==> config.mk <==
export PLATFORM = asap7
export DESIGN_NAME = mul_sched
export DESIGN_NICKNAME = d
export VERILOG_FILES = /design/src/rtl/mul_sched.sv
export SDC_FILE = /design/constraint.sdc
export NUM_CORES = 1
export LEC_CHECK = 0
export BUFFER_PORTS_ARGS = -buffer_cell BUFx2_ASAP7_75t_R
export CORE_ASPECT_RATIO = 0.75
export CORE_MARGIN = 2
export CORE_UTILIZATION = 57
export CORNER = TC
export DETAILED_ROUTE_END_ITERATION = 10
export PLACE_DENSITY = 0.85
export SETUP_SLACK_MARGIN = 10.0
export SLEW_MARGIN = 20
export SYNTH_ARGS = -nofsm -noshare
export SYNTH_HDL_FRONTEND = slang
export SYNTH_SLANG_ARGS = --single-unit
==> constraint.sdc <==
# times in ps, capacitances in fF
create_clock -name clk -period 1175 [get_ports clk]
set_input_delay 176.25 -clock clk [delete_from_list [all_inputs] [get_ports clk]]
set_output_delay 176.25 -clock clk [all_outputs]
set_load 10 [all_outputs]
==> src/rtl/mul_sched.sv <==
`default_nettype none
// +----------------------------------------------------------------------------+
// | mul_sched: two-requester round-robin front end on an iterative radix-4     |
// | Booth signed 32x32->64 multiplier (sign-magnitude, one digit per cycle).   |
// | Revision: 1.0                                                              |
// +----------------------------------------------------------------------------+
module mul_sched (
  input  logic        clk,
  input  logic        rst_n,
  input  logic        req0_valid,
  output logic        req0_ready,
  input  logic [31:0] req0_a,
  input  logic [31:0] req0_b,
  input  logic        req1_valid,
  output logic        req1_ready,
  input  logic [31:0] req1_a,
  input  logic [31:0] req1_b,
  output logic        resp_valid,
  input  logic        resp_ready,
  output logic        resp_id,
  output logic [63:0] resp_c,
  output logic        busy
);

  localparam logic [1:0] C_ST_IDLE = 2'd0;
  localparam logic [1:0] C_ST_CALC = 2'd1;
  localparam logic [1:0] C_ST_SIGN = 2'd2;
  localparam logic [1:0] C_ST_DONE = 2'd3;

  localparam logic [4:0] C_K_LAST = 5'd16;

  logic [1:0]  state_q, state_d;
  logic        last_grant_q, last_grant_d;
  logic        rst_done_q, rst_done_d;
  logic        sign_q, sign_d;
  logic [31:0] ma_q, ma_d;
  logic [31:0] mb_q, mb_d;
  logic [65:0] acc_q, acc_d;
  logic [4:0]  k_q, k_d;
  logic        id_q, id_d;
  logic [63:0] resp_c_q, resp_c_d;

  logic        w_idle_open;
  logic        w_accept;
  logic        w_sel_id;
  logic [31:0] w_sel_a;
  logic [31:0] w_sel_b;
  logic [31:0] w_abs_a;
  logic [31:0] w_abs_b;

  logic [34:0] w_ma_ext;
  logic [5:0]  w_bidx;
  logic [2:0]  w_triple;
  logic        w_pp_neg;
  logic        w_pp_dbl;
  logic        w_pp_zero;
  logic [65:0] w_pp_mag;
  logic [65:0] w_pp_shift;
  logic [65:0] w_pp;
  logic [63:0] w_neg_prod;
  logic        w_unused_acc_hi;

  // The cycle right after reset never accepts, so a request raised together
  // with rst_n is only seen once reset has been observed released at an edge.
  assign w_idle_open = (state_q == C_ST_IDLE) && rst_n && rst_done_q;

  assign req0_ready = w_idle_open && req0_valid && (!req1_valid || last_grant_q);
  assign req1_ready = w_idle_open && req1_valid && (!req0_valid || !last_grant_q);

  assign w_accept = req0_ready || req1_ready;
  assign w_sel_id = req1_ready;
  assign w_sel_a  = w_sel_id ? req1_a : req0_a;
  assign w_sel_b  = w_sel_id ? req1_b : req0_b;

  // Negating 0x80000000 in 32 bits yields 0x80000000, which is 2^31 unsigned.
  assign w_abs_a = w_sel_a[31] ? (32'd0 - w_sel_a) : w_sel_a;
  assign w_abs_b = w_sel_b[31] ? (32'd0 - w_sel_b) : w_sel_b;

  assign w_ma_ext = {2'b00, ma_q, 1'b0};
  assign w_bidx   = {k_q, 1'b0};
  assign w_triple = w_ma_ext[w_bidx +: 3];

  always_comb begin
    w_pp_neg  = 1'b0;
    w_pp_dbl  = 1'b0;
    w_pp_zero = 1'b0;
    case (w_triple)
      3'b001, 3'b010: begin
        w_pp_neg = 1'b0;
      end
      3'b011: begin
        w_pp_dbl = 1'b1;
      end
      3'b100: begin
        w_pp_neg = 1'b1;
        w_pp_dbl = 1'b1;
      end
      3'b101, 3'b110: begin
        w_pp_neg = 1'b1;
      end
      default: begin
        w_pp_zero = 1'b1;
      end
    endcase
  end

  assign w_pp_mag   = w_pp_dbl ? {33'd0, mb_q, 1'b0} : {34'd0, mb_q};
  assign w_pp_shift = w_pp_mag << w_bidx;
  assign w_pp       = w_pp_zero ? 66'd0 :
                      (w_pp_neg ? (66'd0 - w_pp_shift) : w_pp_shift);

  // The final magnitude fits in 63 bits, so the top guard bits carry no result.
  assign w_neg_prod      = 64'd0 - acc_q[63:0];
  assign w_unused_acc_hi = ^acc_q[65:64];

  always_comb begin
    state_d      = state_q;
    last_grant_d = last_grant_q;
    rst_done_d   = 1'b1;
    sign_d       = sign_q;
    ma_d         = ma_q;
    mb_d         = mb_q;
    acc_d        = acc_q;
    k_d          = k_q;
    id_d         = id_q;
    resp_c_d     = resp_c_q;

    case (state_q)
      C_ST_IDLE: begin
        if (w_accept) begin
          sign_d       = w_sel_a[31] ^ w_sel_b[31];
          ma_d         = w_abs_a;
          mb_d         = w_abs_b;
          acc_d        = 66'd0;
          k_d          = 5'd0;
          id_d         = w_sel_id;
          last_grant_d = w_sel_id;
          state_d      = C_ST_CALC;
        end
      end
      C_ST_CALC: begin
        acc_d = acc_q + w_pp;
        if (k_q == C_K_LAST) begin
          state_d = C_ST_SIGN;
        end else begin
          k_d = k_q + 5'd1;
        end
      end
      C_ST_SIGN: begin
        resp_c_d = sign_q ? w_neg_prod : acc_q[63:0];
        state_d  = C_ST_DONE;
      end
      C_ST_DONE: begin
        if (resp_ready) begin
          state_d = C_ST_IDLE;
        end
      end
      default: begin
        state_d = C_ST_IDLE;
      end
    endcase
  end

  always_ff @(posedge clk) begin
    if (!rst_n) begin
      state_q      <= C_ST_IDLE;
      last_grant_q <= 1'b1;
      rst_done_q   <= 1'b0;
      sign_q       <= 1'b0;
      ma_q         <= 32'd0;
      mb_q         <= 32'd0;
      acc_q        <= 66'd0;
      k_q          <= 5'd0;
      id_q         <= 1'b0;
      resp_c_q     <= 64'd0;
    end else begin
      state_q      <= state_d;
      last_grant_q <= last_grant_d;
      rst_done_q   <= rst_done_d;
      sign_q       <= sign_d;
      ma_q         <= ma_d;
      mb_q         <= mb_d;
      acc_q        <= acc_d;
      k_q          <= k_d;
      id_q         <= id_d;
      resp_c_q     <= resp_c_d;
    end
  end

  assign resp_valid = (state_q == C_ST_DONE);
  assign resp_id    = id_q;
  assign resp_c     = resp_c_q;
  assign busy       = (state_q != C_ST_IDLE);

endmodule
`default_nettype wire

# == Yosys cells after proc, flatten, opt, wreduce, memory -nomap -nowiden ==
# Index checks and enable logic that the tools add are counted.
# totals
ff_bits,205
inputBits,133
elab_cells,75
# op_classes
add_sub_neg,6
n_eq_ne,14
shift,2
n_mux,20
n_bitwise,1
n_reduce_logical,22
# op_table
op,count
$mux 66,3
$pmux 66 s2,1
$mux 32,4
$add 66x66->66,1
$shl 33x6->66,1
$sub 1x66->66 const A,1
$mux 64,1
$sub 1x32->32 const A,2
$sub 1x64->64 const A,1
$shiftx 35x7->3,1
$mux 33,1
$mux 5,2
$pmux 5 s2,1
$eq 3x3->1 const B,3
$pmux 2 s4,1
$eq 3x2->1 const B,2
$logic_and 1x1->1,6
$mux 2,3
$ne 2x2->1 const B,3
$reduce_and 3->1,2
$reduce_or 6->1,1
$add 5x1->5 const B,1
$eq 5x5->1 const B,1
$eq 2x2->1 const B,2
other kinds (12),20

# == Longest topological paths before layout ==
# Gate-level depths: netlist of run 1.
# logic_depth
word_depth,11
mapped_depth,37
ltp_nobuf,29

# == Least setup slack after synthesis of run 1 ==
# No wires, ideal clock.
# synth_path
path_kind,register -> register
startpoint,register k_q[0]
endpoint,register acc_q[56]
setup_ps,20.0
t_arrival_ps,1143.1
t_required_ps,1155.0
path_slack_ps,11.8
path_stages_with_launch,35
period_less_slack_ps,1163.2
path_cell_list,DFFHQNx1 -> BUFx3 -> BUFx3 -> AND2x2 -> AOI221x1 -> AO22x1 -> NAND2x1 -> OA22x2 -> BUFx2 -> BUFx2 -> BUFx2 -> BUFx2 -> BUFx2 -> BUFx2 -> BUFx2 -> BUFx2 -> AND3x1 -> NAND2x1 -> FAx1 -> INVx1 -> FAx1 -> FAx1 -> MAJx2 -> MAJx2 -> OA31x2 -> OA211x2 -> OA221x2 -> OA211x2 -> OA211x2 -> OR4x1 -> AND3x2 -> OAI21x1 -> AO21x1 -> AND5x1 -> OR5x1
# synth_via
elab_chain_cells,11
# synth_lines
element,line,text
start: declaration,39,"logic [4:0] k_q, k_d;"
start signal: assignment,184,k_q <= k_d;
$shiftx 35x7->3,81,assign w_triple = w_ma_ext[w_bidx +: 3];
$eq 3x3->1 / $eq 3x2->1 (equally long branches),87,case (w_triple)
$reduce_or 2->1 (no source line),-,
$mux 1,87,
$mux 33,107,"assign w_pp_mag = w_pp_dbl ? {33'd0, mb_q, 1'b0} : {34'd0, mb_q};"
$shl 33x6->66,108,assign w_pp_shift = w_pp_mag << w_bidx;
$sub 1x66->66,110,(w_pp_neg ? (66'd0 - w_pp_shift) : w_pp_shift);
$mux 66,110,
$mux 66 *,109,assign w_pp = w_pp_zero ? 66'd0 :
$add 66x66->66 *,142,acc_d = acc_q + w_pp;
$pmux 66 s2 *,128,case (state_q)
end signal: assignment,172,acc_q <= 66'd0;
end signal: assignment,183,acc_q <= acc_d;
end: declaration,38,"logic [65:0] acc_q, acc_d;"
# Every way passes the cells marked *; elsewhere a longest branch is shown, timed or not.
# A chain may end at the register's enable or synchronous reset.

# == Worst setup path after layout of run 1 ==
# layout_path
startpoint,register k_q[1]
endpoint,register acc_q[61]
# The elaborated chain is that of the path after synthesis.

==> metrics.txt, run 1 <==
Hold Path Origin=last_grant_q$_SDFFE_PN1P_; 1st-iter DRT viols=1295; largest net degree at the start of global routing=193; Worst-Margin Slew=237.2 ps; Final Hold Fails=0; final wirelength=11060 um; M4 usage=0.05720; CTS Buf Count=13; CTS tree=done; area added between synthesis and finish=3.016%; number of global-route vias before repair=30.10k; DRT antenna net count=0; hold path depth=2; P_leak=417.9 nW; Die Wd=34.64 um; Tcrit/Tclk final=0.9756; post-synth top area share=0.1475; hold endpoint=last_grant_q$_SDFFE_PN1P_; GR Layer Usage M2=0.3145; placed cell area=406.9 um2; top-count cell post-synth=AO21x1; post-cts hold buffer count=0; relative slew slack=0.2586; CP peak stage delay=86 ps; Post-Syn Instances=3490; Syn Area/Cell=0.1150 um2; Crit Reg-Reg Startpoint=k_q[1]$_SDFFE_PN0P_; Ports=202; DR WL/cell=2.986 um; global-route wire length before repair=16500 um; VDD IR-drop max=1.320 mV; Worst Setup Path Type=reg -> reg; status=complete, no violations; Worst path most repeated cell=AND4x1; Power Density=2222 nW/um2; Core Region=693.2 um2; Initial Util=0.5789; RePlAce Congestion=0.7144; Top delay family on crit path=simple AND/OR/NAND/NOR gates; crit path max-delay cell type=AND4x1; global route overflow=0; layout cell share with drive strength beyond 1=0.4188; Post-Syn Nets=3626; H-tree lvl count=1; total track usage=0.1336; dominant synthesized flop cell=DFFHQNx1; Nets=3623; hpwl dp=8507 um; ANT cells=0; Clk Latency, worst-skew pair=85 ps; Post-Syn Area=401.3 um2; # Post-CTS Setup Buffers=0; Clk pin slew, worst setup/hold paths=18 ps; post-synthesis sequential area ratio=0.1475; class of the worst hold path=reg -> reg; setup TNS=0 ps; yosys synthesis warning count=1; CTS Buffer Depth=3; I/O Buffers=201; CP Capture Type=flip-flop; count of final setup violators=0; cell taking the most area after synthesis=DFFHQNx1; GRT busiest layer=M2; FFs w/ async S/R, synth=0; Critical Path Source Type=flip-flop; CP Buf/Inv Count=4; CTS resizes=0; die area=934.4 um2; top cells by area, synth=DFFHQNx1 (15%), AO21x1 (8.2%), XNOR2x2 (6.5%); reg2reg setup slack=29 ps; DR pass1 iterations=6; Peak Freq=0.8724 GHz; synth cell count leaders=AO21x1 (376), AND3x1 (258), BUFx2 (255); crit path from=k_q[1]$_SDFFE_PN0P_; Reg2Reg Depth=26; M3 usage=0.2499; critical path peak fanout=27; WP data required=1246 ps; RSZ-0062 raised after global routing=false; clk sinks=203; Period minus WS final=1146 ps; Max Slew Vio Count=0; Worst R2R End=acc_q[61]$_SDFFE_PN0P_; FP Rows=84; Die Ht=26.98 um; DRC=0; CTS Root Cell=BUFx8; Cell variety after synth=46; Max Cap Viol=0; CP arrival=1217 ps; vias=35.80k; post-DR vias/cell=9.665; Final Instance Area=413.4 um2; skew final=7.048 ps; register bit total from synthesis=203
-- state kept, by name (all words and copies together), names as in the netlist --
signal / cells
state_q: 2
k_q: 5
resp_id: 1
resp_c: 64
ma_q: 32
mb_q: 32
acc_q: 64
rst_done_q: 1
last_grant_q: 1
sign_q: 1
-- report_power, final --
group          leakage, nW  internal [W]  total (W)  switching (W)
Sequential            44.9      0.000218   0.000232      0.0000133
Clock                 7.34     0.0000798   0.000159      0.0000793
Combinational          366      0.000234   0.000528       0.000294
-- worst min-delay path: stages (launching register included) --
cell and delay (ps):
DFFHQNx1 53, AO21x1 20, NAND2x1 7
-- per-stage QoR --
step / hold WS [ps] / instances / setup WS [ps] / power (W) / utilization
after detailed placement: 65.38 / 3679 / 37.41 / 0.0007528 / 0.5870
final: 65.51 / 3704 / 28.72 / 0.0009185 / 0.5963
after global routing: 68.37 / 3704 / 10.48 / 0.0009380 / 0.5963
after CTS: 65.90 / 3700 / 38.37 / 0.0009064 / 0.5946
after global placement: 65.82 / 3679 / 55.53 / 0.0007487 / 0.5870
after floorplan: 63.60 / 3490 / 11.83 / 0.0006976 / -
-- per-layer routing --
metal	up-vias	share of wire	wire length (um)
M6	0	0.0062	69
M5	53	0.039	436
M4	481	0.18	2027
M7	-	0	0
M3	3728	0.45	4943
M2	18630	0.32	3583
M1	12910	-	-
-- cell families (layout without fill, tap and decap cells) --
logic type,Yosys count,after routing,share of synthesized area
adder cells (fa/ha/maj),40,40,0.01363
XOR/XNOR,220,220,0.08793
buffers and inverters,454,457,0.07122
AND/OR/NAND/NOR,1364,1364,0.3161
flip-flops,203,203,0.1475
AO/OA/AOI/OAI,1209,1209,0.3636
-- layout make-up --
| type | instances | area [um2] |
|---|---|---|
| clock buffers | 17 | 4.330 |
| repair buffers | 260 | 21.42 |
| flip-flops and latches | 203 | 59.24 |
| fillers | 3604 | 279.8 |
| multi-input cells | 2833 | 313.5 |
| well taps | 211 | 6.153 |
| clock inverters | 4 | 0.9040 |
| inverters | 176 | 7.786 |
-- how the worst max path moves through the flow --
| stage | to | slack (ps) | cells after the start |
|---|---|---|---|
| final | acc_q[61]$_SDFFE_PN0P_ | 29 | 26 |
| after global routing | acc_q[56]$_SDFFE_PN0P_ | 10 | 29 |
| after CTS | acc_q[56]$_SDFFE_PN0P_ | 38 | 27 |
| after detailed placement | acc_q[56]$_SDFFE_PN0P_ | 37 | 27 |
| after global placement | acc_q[56]$_SDFFE_PN0P_ | 56 | 27 |
| after floorplan | acc_q[56]$_SDFFE_PN0P_ | 12 | 34 |
-- cell usage in the layout (no fill, tap or decap), types with 18 or more instances in the layout --
cell / Yosys / final
AO21x1: 376 / 375
AND3x1: 258 / 257
OA21x2: 249 / 249
AND2x2: 245 / 245
OR3x1: 209 / 208
BUFx2: 255 / 201
DFFHQNx1: 203 / 200
INVx1: 174 / 171
NAND2x1: 164 / 164
XNOR2x2: 163 / 163
NOR2x1: 156 / 156
OA211x2: 128 / 128
OR2x2: 78 / 78
AND4x1: 76 / 76
OR4x1: 70 / 70
OAI21x1: 68 / 68
AOI21x1: 68 / 68
XOR2x2: 57 / 57
AO33x2: 51 / 51
AO31x2: 43 / 43
BUFx3: 18 / 43
MAJx2: 37 / 37
OA31x2: 35 / 35
NAND3x1: 34 / 34
AND5x1: 29 / 29
AO211x2: 28 / 28
OR5x1: 26 / 26
AO221x1: 24 / 24
AO32x1: 22 / 22
OA22x2: 19 / 19
OAI22x1: 18 / 18
NOR3x1: 18 / 18
AOI211x1: 18 / 18
(Power assumes the default switching activity.)
==> run 2: changes to the inputs <==
--- a/config.mk
+++ b/config.mk
@@ -5,13 +5,14 @@
 export SDC_FILE = /design/constraint.sdc
 export NUM_CORES = 1
 export LEC_CHECK = 0
+export ABC_AREA = 1
 export BUFFER_PORTS_ARGS = -buffer_cell BUFx2_ASAP7_75t_R
 export CORE_ASPECT_RATIO = 0.75
 export CORE_MARGIN = 2
 export CORE_UTILIZATION = 57
 export CORNER = TC
 export DETAILED_ROUTE_END_ITERATION = 10
-export PLACE_DENSITY = 0.85
+export PLACE_DENSITY = 0.84
 export SETUP_SLACK_MARGIN = 10.0
 export SLEW_MARGIN = 20
 export SYNTH_ARGS = -nofsm -noshare
==> constraint.sdc (replaced) <==
# times in ps, capacitances in fF
create_clock -name clk -period 1044 [get_ports clk]
set_input_delay 156.6 -clock clk [delete_from_list [all_inputs] [get_ports clk]]
set_output_delay 156.6 -clock clk [all_outputs]
set_load 10 [all_outputs]
==> run 2 against run 1 <==
Hold slack gained 7.2 ps. Critical path depth grew 8. Via count shrank 7.5%. Power grew 52%.
==> metrics.txt, run 2 <==
Nets=4044; Peak Freq=0.9929 GHz; Syn Area/Cell=0.1082 um2; Final Hold Fails=0; CTS Root Cell=BUFx8; Post-Syn Area=413.1 um2; H-tree lvl count=1; global route overflow=0; final hold slack=72.72 ps; setup TNS=0 ps; area occupied by multi-input gates=314.4 um2; WP data required=1109 ps; RePlAce Congestion=0.6743; RSZ-0062 raised after global routing=false; Tcrit/Tclk final=0.9647; DR WL/cell=2.441 um; vias=33.10k; routed length on M2=3544 um; CP Capture Type=flip-flop; post-synthesis sequential area ratio=0.1433; CP peak stage delay=74 ps; DRT antenna net count=0; cell taking the most area after synthesis=DFFHQNx1; Max Cap Viol=0; I/O Buffers=201; layout cell share with drive strength beyond 1=0.2619; area added between synthesis and finish=3.709%; synth cell count leaders=INVx1 (500), AOI21x1 (483), NAND2x1 (424); top-count cell post-synth=INVx1; CTS Buffer Depth=3; Max Slew Vio Count=0; clk sinks=203; Worst path most repeated cell=AOI21x1; Worst-Margin Slew=240.6 ps; fillers=3711; P_leak=411.0 nW; crit path max-delay cell type=DFFHQNx3; post-synth top area share=0.1433; commonest cells after routing, fill and taps aside=INVx1 (494), AOI21x1 (483), NAND2x1 (424); Cell variety after synth=42; count of final setup violators=0; register bit total from synthesis=203; Power Density=3263 nW/um2; dominant synthesized flop cell=DFFHQNx1; Clk pin slew, worst setup/hold paths=18 ps; Worst Setup Path Type=reg -> reg; CTS Buf Count=13; M3 routed WL=4676 um; FP Rows=85; post-DR vias/cell=8.021; DRC=0; Core Region=711.4 um2; 1st-iter DRT viols=610; global-route wire length before repair=15380 um; status=complete, no violations; WL M4=1521 um; Post-Syn Instances=3818; skew final=11.13 ps; number of global-route vias before repair=29.13k; Die Ht=27.32 um; ANT cells=0; Die Wd=35.09 um; CP arrival=1072 ps; register area=59.27 um2; die area=958.4 um2; Clk Latency, worst-skew pair=89 ps; top cells by area, synth=DFFHQNx1 (14%), AOI21x1 (14%), OAI21x1 (12%); Critical Path Source Type=flip-flop; Period minus WS final=1007 ps; hpwl dp=8307 um; class of the worst hold path=reg -> reg; Ports=202; post-cts hold buffer count=0; Post-Syn Nets=3954; VDD IR-drop max=2.019 mV; largest net degree at the start of global routing=146; relative slew slack=0.2480; yosys synthesis warning count=1; critical path peak fanout=23; final wirelength=10080 um; Initial Util=0.5808; FFs w/ async S/R, synth=0; commonest non-fill, non-tap cell in the layout=INVx1; total track usage=0.1224; DR pass1 iterations=4; CTS tree=done
-- run 2: changes by cell type after synthesis, sizes merged, moves of 89 or more --
cell   change
NOR2     +266
AND2      -89
OA211    -126
BUF       -94
INV      +339
AO21     -182
AOI21    +415
OR3      -179
NAND2    +288
XNOR2    -135
OAI21    +341
AND3     -172
-- run 2: routing by layer --
metal  up-vias  track usage  share of wire
M7           -            0              0
M6           0     0.001400         0.0014
M5          12      0.02255          0.031
M4         280      0.04110           0.15
M3        2502       0.2372           0.46
M2       17610       0.2921           0.35
M1       12700            -              -
-- run 2: cell type report --
| cell class | count | share of cell area |
|---|---|---|
| well taps | 213 | 0.01450 |
| repair buffers | 259 | 0.04805 |
| clock inverters | 5 | 0.001838 |
| inverters | 515 | 0.05356 |
| flip-flops and latches | 203 | 0.1383 |
| multi-input cells | 2916 | 0.7339 |
| clock buffers | 16 | 0.009834 |
-- run 2: cell families after synthesis --
| family | synth area share |
|---|---|
| and+or+nand+nor | 0.3297 |
| DFF | 0.1433 |
| xor gates and xnor gates | 0.05862 |
| AOI/OAI and AO/OA | 0.3709 |
| adders and majority gates | 0.001800 |
| buffers and inverters | 0.09567 |
-- run 2: worst paths after layout --
path                         from                     end  slack (ps)  cells past startpoint
max           k_q[0]$_SDFFE_PN0P_  acc_q[52]$_SDFFE_PN0P_          37                     34
min          ma_q[0]$_SDFFE_PN0P_    ma_q[0]$_SDFFE_PN0P_          73                      2
max reg2reg   k_q[0]$_SDFFE_PN0P_  acc_q[52]$_SDFFE_PN0P_          37                     34
min reg2reg  ma_q[0]$_SDFFE_PN0P_    ma_q[0]$_SDFFE_PN0P_          73                      2
-- run 2: power by group --
group / switching (W) / internal, W
registers: 0.0000198 / 0.000288
logic: 0.000599 / 0.000312
clock network: 0.0000907 / 0.0000881
total: 0.000710 / 0.000688
-- run 2: timing repair --
item | in CTS | in global routing
gates resized for setup | 0 | 5
setup buffers | 0 | 17
endpoints found under the setup margin | 0 | 21
-- run 2: through the flow --
step	setup slack [ps]	util	area [um2]	instances	total power (W)
floorplan	76.79	-	413.1	3818	0.001110
global placement	58.83	0.5929	421.8	4089	0.001203
detailed placement	43.34	0.5929	421.8	4089	0.001210
CTS	34.92	0.6000	426.8	4110	0.001384
global route	8.115	0.6023	428.5	4127	0.001441
finish	36.82	0.6023	428.5	4127	0.001398
-- run 2: critical path, delay by kind of cell (launching register included) --
family	cells	cell delay, ps
flip-flops	1	74
AND/OR/NAND/NOR	14	411
AO/OA/AOI/OAI	15	334
buffers and inverters	5	129
==> run 3: changes to the inputs <==
--- a/config.mk
+++ b/config.mk
@@ -9,10 +9,11 @@
 export BUFFER_PORTS_ARGS = -buffer_cell BUFx2_ASAP7_75t_R
 export CORE_ASPECT_RATIO = 0.75
 export CORE_MARGIN = 2
-export CORE_UTILIZATION = 57
+export CORE_UTILIZATION = 40
 export CORNER = TC
 export DETAILED_ROUTE_END_ITERATION = 10
-export PLACE_DENSITY = 0.84
+export PLACE_DENSITY = 0.65
+export REMOVE_ABC_BUFFERS = 1
 export SETUP_SLACK_MARGIN = 10.0
 export SLEW_MARGIN = 20
 export SYNTH_ARGS = -nofsm -noshare
==> run 3 against run 2 <==
Non-clock buffer count increased by 1. Register-to-register slack improved by 6 ps. Combinational power decreased by 2%. Sequential cell count unchanged. Critical path type unchanged. Setup slack improved by 6.3 ps. Critical endpoint is now acc_q[53]$_SDFFE_PN0P_. Design area increased by 0.45%. Clock skew decreased by 1.9 ps. Clock-buffer cell count increased by 3. Die area increased by 37%.
==> metrics.txt, run 3 (same netlist as run 2, synthesis figures left out) <==
WP data required=1123 ps; reg2reg setup slack=43 ps; Clk pin slew, worst setup/hold paths=17 ps; number of global-route vias before repair=27.94k; Nets=4046; Clk Latency, worst-skew pair=88 ps; status=complete, no violations; global route overflow=0; vias=32.27k; global-route wire length before repair=15990 um; count of final setup violators=0; sequential power share=0.220; setup TNS=0 ps; DRC=0; DR WL/cell=2.543 um; CP peak stage delay=69 ps; Initial Util=0.4050; CTS Buffer Depth=3; Worst path most repeated cell=NOR2x1; Sw Share=0.5030; Tcrit/Tclk final=0.9587; FP Rows=102; Max Slew Vio Count=0; largest net degree at the start of global routing=82; commonest non-fill, non-tap cell in the layout=INVx1; Worst Setup Path Type=reg -> reg; crit path max-delay cell type=DFFHQNx2; class of the worst hold path=reg -> reg; Peak Freq=0.9991 GHz; Power Internal=0.0006997 W; area added between synthesis and finish=4.178%; relative slew slack=0.2905; Final Hold Fails=0; final hold slack=72.36 ps; final worst slack=43.07 ps; 1st-iter DRT viols=425; post-DR vias/cell=7.730; layout cell share with drive strength beyond 1=0.2626; Ports=202; total track usage=0.09502; Period minus WS final=1001 ps; DR pass1 iterations=4; CTS tree=done; Die Wd=41.11 um; CTS Buf Count=14; critical path peak fanout=24; DRT antenna net count=0; Max Cap Viol=0; Power Density=3273 nW/um2; commonest cells after routing, fill and taps aside=INVx1 (494), AOI21x1 (483), NAND2x1 (424); placed cells=4133; Die Ht=31.83 um; VDD IR-drop max=1.841 mV; I/O Buffers=201; P_leak=411.9 nW; Core Region=1020 um2; dpl ws=36.28 ps; RePlAce Congestion=0.6301; Critical Path Source Type=flip-flop; ANT cells=0; Net Sw Power=0.0007086 W; Total Power=0.001409 W; CTS Root Cell=BUFx8; final wirelength=10620 um; Layout Cells excl Fill=4174; CP arrival=1080 ps; clk sinks=203; hpwl dp=8798 um; skew final=9.262 ps; die area=1309 um2; RSZ-0062 raised after global routing=false; Clock power frac=0.142; Worst-Margin Slew=227.0 ps; H-tree lvl count=1; CP Capture Type=flip-flop; combinational power share=0.638
[run 3: changes by cell type in the layout (fill, tap and decap cells not counted), moves of 2 or more]
cell     before  now
BUFx3        45   49
BUFx4f        1    4
BUFx16f      10   12
INVx5         3    1
BUFx10        3    0
BUFx6f       12    9
[run 3: what timing repair did]
item                                   in CTS  in global routing
hold buffers                                0                  0
endpoints found under the hold margin       0                  0
setup endpoints to repair                   0                 27
resized for setup                           0                  4
setup buffers                               0                 17
[run 3: per-layer routing]
layer | routed length [um] | global-route usage
M2 | 4645 | 0.2495
M3 | 4515 | 0.1679
M4 | 1258 | 0.03502
M5 | 196 | 0.01070
M6 | 0 | 0
M7 | 0 | 0
[run 3: power groups by stage]
stage / Combinational [W] / Sequential, W / Clock (W)
3_3_place_gp: 0.000891 / 0.000319 / 0
3_5_place_dp: 0.000894 / 0.000319 / 0
4_1_cts: 0.000895 / 0.000311 / 0.000203
6_report: 0.000898 / 0.000310 / 0.000200
5_1_grt: 0.000940 / 0.000311 / 0.000210
2_1_floorplan: 0.000767 / 0.000328 / 0
[run 3: layout make-up]
| cell class | instances | area, um2 |
|---|---|---|
| fill | 5376 | 589.8 |
| multi-input combinational | 2916 | 314.4 |
| sequential | 203 | 59.27 |
| inverter | 515 | 22.92 |
| timing repair buffer | 260 | 20.41 |
| tap | 256 | 7.465 |
| clock buffer | 19 | 5.118 |
| clock inverter | 5 | 0.7727 |
[run 3: stage by stage]
stage                 util  area [um2]
global route        0.4219       430.4
floorplan                -       396.4
global placement    0.4146       423.0
detailed placement  0.4146       423.0
CTS                 0.4204       428.8
finish              0.4219       430.4
[run 3: worst paths after layout]
check,endpoint,startpoint,cells after the start
setup / recovery,acc_q[53]$_SDFFE_PN0P_,k_q[1]$_SDFFE_PN0P_,33
hold / removal,ma_q[6]$_SDFFE_PN0P_,ma_q[6]$_SDFFE_PN0P_,2
setup reg to reg,acc_q[53]$_SDFFE_PN0P_,k_q[1]$_SDFFE_PN0P_,33
hold reg to reg,ma_q[6]$_SDFFE_PN0P_,ma_q[6]$_SDFFE_PN0P_,2
[run 3: worst max-delay path: cells and delay by family (launching register included)]
| kind | cells | cell delay, ps |
|---|---|---|
| AOI/OAI and AO/OA | 10 | 223 |
| buffers and inverters | 4 | 151 |
| DFF | 1 | 69 |
| and+or+nand+nor | 19 | 526 |
